File: src/rtl/op_bus_pkg.sv
// Shared types for the 2-bit command/address register bus initiator.
// Bus command encodings, register map and sequencer states.
package op_bus_pkg;

   typedef enum logic [1:0] {
      CMD_IDLE = 2'b00,
      CMD_WR   = 2'b01,
      CMD_RD   = 2'b10
   } cmd_t;

   localparam logic [1:0] ADDR_START = 2'b00;
   localparam logic [1:0] ADDR_A     = 2'b01;
   localparam logic [1:0] ADDR_B     = 2'b10;
   localparam logic [1:0] ADDR_CTRL  = 2'b11;

   typedef enum logic [3:0] {
      IDLE,
      WR_A,
      WR_B,
      WR_CTRL,
      WR_START,
      WAIT_DONE,
      RD,
      RD_CAP,
      RESP
   } state_t;

endpackage

File: src/rtl/op_timeout_cnt.sv
// 8-bit wait counter with synchronous clear and a terminal-count flag.
// Saturates at the terminal value so the flag stays asserted.
module op_timeout_cnt #(
   parameter int TIMEOUT_CYCLES = 15
) (
   input  logic clk,
   input  logic rst,
   input  logic clear,
   input  logic enable,
   output logic tc
);

   logic [7:0] count;

   assign tc = (count == 8'(TIMEOUT_CYCLES - 1));

   always_ff @(posedge clk or negedge rst) begin
      if (!rst) begin
         count <= '0;
      end else if (clear) begin
         count <= '0;
      end else if (enable && !tc) begin
         count <= count + 8'd1;
      end
   end

endmodule

File: src/rtl/op_seq_master.sv
// Register-bus initiator: writes operands, starts the slave, waits for
// done (bounded), reads the result back and hands it to the user.
module op_seq_master
   import op_bus_pkg::*;
#(
   parameter int DATA_WIDTH     = 8,
   parameter int TIMEOUT_CYCLES = 15
) (
   input  logic                  clk,
   input  logic                  rst,
   input  logic                  req_valid,
   output logic                  req_ready,
   input  logic [DATA_WIDTH-1:0] req_a,
   input  logic [DATA_WIDTH-1:0] req_b,
   input  logic [DATA_WIDTH-1:0] req_ctrl,
   output logic [1:0]            Rd_Wr_Id,
   output logic [1:0]            addres,
   output logic [DATA_WIDTH-1:0] wr_data,
   input  logic [DATA_WIDTH-1:0] rd_data,
   input  logic                  operation_done,
   output logic                  resp_valid,
   input  logic                  resp_ready,
   output logic [DATA_WIDTH-1:0] resp_data,
   output logic                  resp_timeout
);

   state_t                state;
   logic [DATA_WIDTH-1:0] b_q;
   logic [DATA_WIDTH-1:0] ctrl_q;
   logic                  in_wait;
   logic                  tc;

   assign in_wait = (state == WAIT_DONE);

   // Counter is held clear outside WAIT_DONE, so it starts at 0 on entry.
   op_timeout_cnt #(
      .TIMEOUT_CYCLES(TIMEOUT_CYCLES)
   ) u_cnt (
      .clk    (clk),
      .rst    (rst),
      .clear  (!in_wait),
      .enable (in_wait),
      .tc     (tc)
   );

   always_ff @(posedge clk or negedge rst) begin
      if (!rst) begin
         state        <= IDLE;
         req_ready    <= 1'b1;
         Rd_Wr_Id     <= CMD_IDLE;
         addres       <= ADDR_START;
         wr_data      <= '0;
         resp_valid   <= 1'b0;
         resp_data    <= '0;
         resp_timeout <= 1'b0;
         b_q          <= '0;
         ctrl_q       <= '0;
      end else begin
         unique case (state)
            IDLE: begin
               if (req_valid) begin
                  b_q       <= req_b;
                  ctrl_q    <= req_ctrl;
                  req_ready <= 1'b0;
                  Rd_Wr_Id  <= CMD_WR;
                  addres    <= ADDR_A;
                  wr_data   <= req_a;
                  state     <= WR_A;
               end
            end
            WR_A: begin
               addres  <= ADDR_B;
               wr_data <= b_q;
               state   <= WR_B;
            end
            WR_B: begin
               addres  <= ADDR_CTRL;
               wr_data <= ctrl_q;
               state   <= WR_CTRL;
            end
            WR_CTRL: begin
               addres  <= ADDR_START;
               wr_data <= '0;
               state   <= WR_START;
            end
            WR_START: begin
               Rd_Wr_Id <= CMD_IDLE;
               addres   <= ADDR_START;
               wr_data  <= '0;
               state    <= WAIT_DONE;
            end
            WAIT_DONE: begin
               // Done takes priority over an expiring timeout.
               if (operation_done) begin
                  Rd_Wr_Id <= CMD_RD;
                  addres   <= ADDR_START;
                  state    <= RD;
               end else if (tc) begin
                  resp_valid   <= 1'b1;
                  resp_data    <= '0;
                  resp_timeout <= 1'b1;
                  state        <= RESP;
               end
            end
            RD: begin
               Rd_Wr_Id <= CMD_IDLE;
               state    <= RD_CAP;
            end
            RD_CAP: begin
               resp_valid   <= 1'b1;
               resp_data    <= rd_data;
               resp_timeout <= 1'b0;
               state        <= RESP;
            end
            RESP: begin
               if (resp_ready) begin
                  resp_valid <= 1'b0;
                  req_ready  <= 1'b1;
                  state      <= IDLE;
               end
            end
            default: begin
               state     <= IDLE;
               req_ready <= 1'b1;
               Rd_Wr_Id  <= CMD_IDLE;
            end
         endcase
      end
   end

endmodule

File: config.mk
export PLATFORM = asap7
export DESIGN_NAME = op_seq_master
export DESIGN_NICKNAME = d
export VERILOG_FILES = /design/src/rtl/op_bus_pkg.sv /design/src/rtl/op_timeout_cnt.sv /design/src/rtl/op_seq_master.sv
export SDC_FILE = /design/constraint.sdc
export NUM_CORES = 1
export LEC_CHECK = 0
export BUFFER_PORTS_ARGS = -buffer_cell BUFx2_ASAP7_75t_R
export CORE_ASPECT_RATIO = 1.4
export CORE_MARGIN = 1.2
export CORE_UTILIZATION = 59
export CORNER = BC
export CTS_BUF_LIST = BUFx4_ASAP7_75t_R
export DETAILED_ROUTE_END_ITERATION = 7
export PLACE_DENSITY = 0.95
export SLEW_MARGIN = 5
export SYNTH_ARGS = -nofsm -noshare
export SYNTH_HDL_FRONTEND = slang
export SYNTH_SLANG_ARGS = --single-unit
File: constraint.sdc
# times in ps, capacitances in fF
create_clock -name clk -period 280 [get_ports clk]
set_input_delay 42 -clock clk [delete_from_list [all_inputs] [get_ports clk]]
set_output_delay 42 -clock clk [all_outputs]
set_load 0.5 [all_outputs]
# Word-level counts from Yosys, hierarchy flattened
# Cells that the tools add are included.
dict set report totals {
  mem_bits_ro 0
  latchBits 0
  n_memories 0
  wordCells 73
  regBits 51
  ramBits 0
  out_inout_bits 23
}
dict set report op_classes {
  n_div 0
  addsub 1
  bitwise_logic 2
  n_eq_ne 16
  n_mux 25
  multipliers 0
  n_shift 0
  order_cmp 0
  n_reduce_logical 18
}
# op count
set ops {}
lappend ops {{$mux 8} 5}
lappend ops {{$pmux 4 s9} 1}
lappend ops {{$pmux 8 s4} 1}
lappend ops {{$eq 4x3->1 const B} 4}
lappend ops {{$mux 4} 4}
lappend ops {{$pmux 8 s2} 1}
lappend ops {{$reduce_and 3->1} 5}
lappend ops {{$pmux 2 s5} 1}
lappend ops {{$add 8x1->8 const B} 1}
lappend ops {{$eq 4x2->1 const B} 2}
lappend ops {{$eq 8x4->1 const B} 1}
lappend ops {{$ne 2x2->1 const B} 4}
lappend ops {{$reduce_or 7->1} 1}
lappend ops {{$mux 2} 3}
lappend ops {{$pmux 1 s3} 2}
lappend ops {{$pmux 2 s3} 1}
lappend ops {{$mux 1} 5}
lappend ops {{$reduce_bool 5->1} 1}
lappend ops {{$reduce_or 5->1} 1}
lappend ops {{$eq 4x1->1 const B} 1}
lappend ops {{$eq 4x4->1 const B} 1}
lappend ops {{$logic_not 4->1} 1}
lappend ops {{$ne 2x1->1 const B} 2}
lappend ops {{$reduce_and 2->1} 2}
lappend ops {{10 further kinds} 11}

# Depth between registers and ports, before layout
dict set report depth {
  ltp_word 5
  depth_mapped 6
  depth_no_buf 4
}

# By module
# From an unflattened synthesis, not the netlist that was laid out.
dict set report unflattened {
  cells_unflattened 255
  hier_area_um2 38.185
}
# mod instances area_each_um2 cells_per_inst
set modules_own_cells {}
lappend modules_own_cells {op_seq_master 1 31.989 215}
lappend modules_own_cells {op_timeout_cnt 1 6.196 40}

# Least setup slack after synthesis
# Ideal clock, no wire load.
dict set report synth_path {
  path_kind {register -> register}
  startpoint {register u_cnt.count[1]}
  endpoint {register u_cnt.count[7]}
  arrival_time_ps 162.1
  setup_slack_ps 103.2
  stages_incl_launch_ff 5
  setup_time_ps 14.6
  period_less_slack_ps 176.8
  cell_sequence {DFFASRHQNx1 -> OR4x1 -> OR4x1 -> XOR2x2 -> AND2x2}
}
dict set report synth_between {
  elab_chain_len 4
  word_cells_on_any_way 7
  classes_between {1 x add/sub; 2 x eq/ne; 2 x mux; 2 x reduce/logical}
}
# item line
set synth_rtl {}
lappend synth_rtl {{from (decl)} op_timeout_cnt.sv:13} ;# logic [7:0] count;
lappend synth_rtl {{from (signal assigned)} op_timeout_cnt.sv:23} ;# count <= count + 8'd1;
lappend synth_rtl {{branches (longest 4 deep; another with $add 8x1->8)} --}
# Several ways; the timed one is not identified. The select of a mux whose other input is x is not followed.
# A chain may end at the register's enable or synchronous reset.

# Final worst setup path
dict set report layout_path {
  startpoint {register state[2]}
  endpoint {register ctrl_q[4]}
}
dict set report layout_between {
  elab_chain_len 2
}
# item line
set layout_rtl {}
lappend layout_rtl {{from (decl)} op_seq_master.sv:27} ;# state_t state;
lappend layout_rtl {{from (signal assigned)} op_seq_master.sv:48} ;# state <= IDLE;
lappend layout_rtl {{from (signal assigned)} op_seq_master.sv:68} ;# state <= WR_A;
lappend layout_rtl {{from (signal assigned)} op_seq_master.sv:74} ;# state <= WR_B;
lappend layout_rtl {{$logic_not 4->1} op_seq_master.sv:59} ;# unique case (state)
lappend layout_rtl {{$reduce_and 2->1 (no source line)} --}
lappend layout_rtl {{to (signal assigned)} op_seq_master.sv:63} ;# ctrl_q <= req_ctrl;
lappend layout_rtl {{to (decl)} op_seq_master.sv:29} ;# logic [DATA_WIDTH-1:0] ctrl_q;
# Every way passes these cells.

==> flow_summary.json <==
{
  "n_fill_cell": 341,
  "port_buffers": 59,
  "hp-class": "in2reg",
  "wl_per_cell_um": 1.585,
  "gp_congestion": 0.5497,
  "synthXorXnorAreaFrac": 0.01260,
  "synth-main-ff-cell": "DFFASRHQNx1",
  "die_x_um": 9.200,
  "slew-limit-headroom": 0.6880,
  "dieArea_um2": 109.7,
  "critPathKind": "reg2reg",
  "yosysSeqAreaShare": 0.5061,
  "synth_comb_area_leader": "compound AO/OA/AOI/OAI gates",
  "status": "finished, final reports clean",
  "syn-cell-area_um2": 38.20,
  "worstReg2RegStart": "state[2]",
  "num_vias": 2708,
  "clockBufferDepth": 2,
  "setup_slack_ps": 61.04,
  "critPathLaunch": "state[2]",
  "slew_viol_final": 0,
  "period_needed_ps": 219.0,
  "synth_cell_types": 33,
  "p_comb_frac": 0.512,
  "fin_setup_tns_ps": 0,
  "max_freq_mhz": 4567,
  "hold_viol": 0,
  "track_usage": 0.07790,
  "clockPowerShare": 0.101,
  "reg2reg_slack_ps": 61,
  "insertion_delay_ps": 43,
  "ios": 60,
  "period_share": 0.7820,
  "cts.clk_slew.worst_paths_ps": 21,
  "rsz0062_at_grt": "false",
  "grt_pass1_vias": 2536,
  "coreArea_um2": 61.97,
  "setup-violations-final": 0,
  "netSwitchingFraction": 0.3821,
  "yosys.area_share.simple": 0.1702,
  "worst_r2r_path_depth": 5,
  "cts_hold_buf": 0,
  "multiInputGateArea_um2": 16.11,
  "yosys_warnings": 1,
  "h-tree-depth": 2,
  "cts_buffers": 5,
  "finalNetCount": 395,
  "grt_pass1_wl_mm": 1.136,
  "drc": 0,
  "die-height_um": 11.92,
  "cts-resized-gates": 0,
  "p_leak_nw": 20.23,
  "critical_path_required_ps": 311,
  "postCtsSetupBuffers": 0,
  "avgViaCountPerCell": 6.342,
  "overflow": 0,
  "diodes": 0,
  "num_rows": 34,
  "grt_max_degree": 35,
  "dp_hpwl_um": 540.2,
  "final_antenna_net_count": 0,
  "pre_cts_slack_ps": 69.81,
  "syn_avg_cell_area_um2": 0.1528,
  "worstPathArrival_ps": 250,
  "worst_pin_slew_ps": 99.85,
  "clock-root-buffer": "BUFx4",
  "r2r_end": "ctrl_q[4]",
  "worstPathMaxFanout": 34,
  "synthCells": 250,
  "fin_skew_ps": 3.439,
  "firstDrtPassIters": 3,
  "p_int_uw": 822.9,
  "synth-compound-area-share": 0.2389,
  "yosys_register_bits": 51,
  "initial_core_util": 0.6165,
  "drv_cap": 0,
  "cts_tree": "done",
  "seqCellArea_um2": 19.33,
  "drive_gt1_frac": 0.3287,
  "area_delta_synth_final_pct": 21.56,
  "power_density_nw_per_um2": 28680,
  "worstSetupEndpointType": "flop",
  "peakVddDrop_mv": 6.752,
  "pwr-share-seq": 0.387,
  "synthAdderAreaFrac": 0,
  "critical_path.endpoint": "ctrl_q[4]",
  "drt_iter0_drc": 74,
  "start_kind": "flop",
  "switching_power_uw": 509.0,
  "postRouteWirelength_um": 677,
  "clock_sinks": 51,
  "async_reset_ff_frac": 1.000
}
## cells by family (layout without fill, tap and decap cells)
kind of cell | Yosys count | in the layout
AOI/OAI and AO/OA | 83 | 83
buffers and inverters | 43 | 102
and+or+nand+nor | 69 | 69
xor gates and xnor gates | 3 | 3
other | 1 | 51
DFF | 51 | 51
## worst max-delay path, stage by stage, from the launching register on
cell         delay [ps]
DFFASRHQNx1          77
AND3x4               42
AND3x1               14
BUFx3                32
NOR2x1               15
AO21x2               15
## cell usage after synthesis (2+ instances only)
master,instances,area (um2)
AND2x2,5,0.4374
AND3x1,11,0.9623
AND5x1,2,0.2333
AO21x1,20,1.750
AO21x2,12,1.225
AO22x1,8,1.050
AO32x1,3,0.3499
AOI21x1,5,0.5832
BUFx2,3,0.2187
BUFx3,7,0.6124
BUFx6f,2,0.2916
DFFASRHQNx1,51,19.33
INVx1,29,1.268
NAND2x1,15,1.312
NOR2x1,17,1.487
OA211x2,10,1.166
OA21x2,10,1.021
OAI21x1,11,1.283
OR3x1,4,0.3499
OR4x1,10,1.021
XOR2x2,3,0.4811
## power groups by stage
stage	Clock, mW	Sequential [mW]	Combinational (mW)
2_1_floorplan	0	0.485	0.617
3_3_place_gp	0	0.520	0.670
3_5_place_dp	0	0.523	0.681
4_1_cts	0.134	0.515	0.683
5_1_grt	0.142	0.522	0.716
6_report	0.134	0.516	0.682
## stage by stage
| step | hold slack (ps) | total power, mW | instances | area [um2] | utilization |
|---|---|---|---|---|---|
| floorplan | 16.21 | 1.101 | 300 | 40.39 | - |
| global placement | 38.09 | 1.190 | 419 | 45.72 | 0.7379 |
| detailed placement | 38.57 | 1.204 | 419 | 45.72 | 0.7379 |
| CTS | 8.794 | 1.333 | 427 | 46.44 | 0.7494 |
| global route | 7.633 | 1.380 | 427 | 46.44 | 0.7494 |
| finish | 8.489 | 1.332 | 427 | 46.44 | 0.7494 |
## layer usage
layer | track usage | wire, um
M2 | 0.1700 | 236
M3 | 0.1567 | 330
M4 | 0.02084 | 67
M5 | 0.03428 | 43
M6 | 0 | 0
M7 | 0 | 0
## state kept, by name, summed over array words and instances (netlist names)
register	flops
resp_timeout	1
state	4
addres	2
u_cnt.count	8
wr_data	8
ctrl_q	8
b_q	8
Rd_Wr_Id	2
resp_data	8
req_ready	1
resp_valid	1
## layout by cell type, fill, tap and decap left out, drive strengths merged, types with 10 or more instances in the layout
master / count
BUF: 69
DFFASRHQN: 51
NOR2: 18
OR4: 10
INV: 33
OA211: 10
OAI21: 11
AO21: 32
OA21: 10
AND3: 12
NAND2: 15
TIEHI: 51
## area by class of cell
class | instances | area share
flip-flops and latches | 51 | 0.4163
clock inverters | 3 | 0.004396
tie cells | 51 | 0.04804
repair buffers | 64 | 0.1020
clock buffers | 5 | 0.01099
multi-input cells | 155 | 0.3469
well taps | 68 | 0.04270
inverters | 30 | 0.02857
## worst min-delay path by stage
| stage | start | to | depth (start not counted) |
|---|---|---|---|
| after floorplan | rst | req_ready | 0 |
| after global placement | wr_data[7] | wr_data[7] | 1 |
| after detailed placement | wr_data[5] | wr_data[5] | 1 |
| after CTS | req_b[7] | b_q[7] | 2 |
| after global routing | req_b[7] | b_q[7] | 2 |
| final | req_b[7] | b_q[7] | 2 |
(Power assumes the default switching activity.)
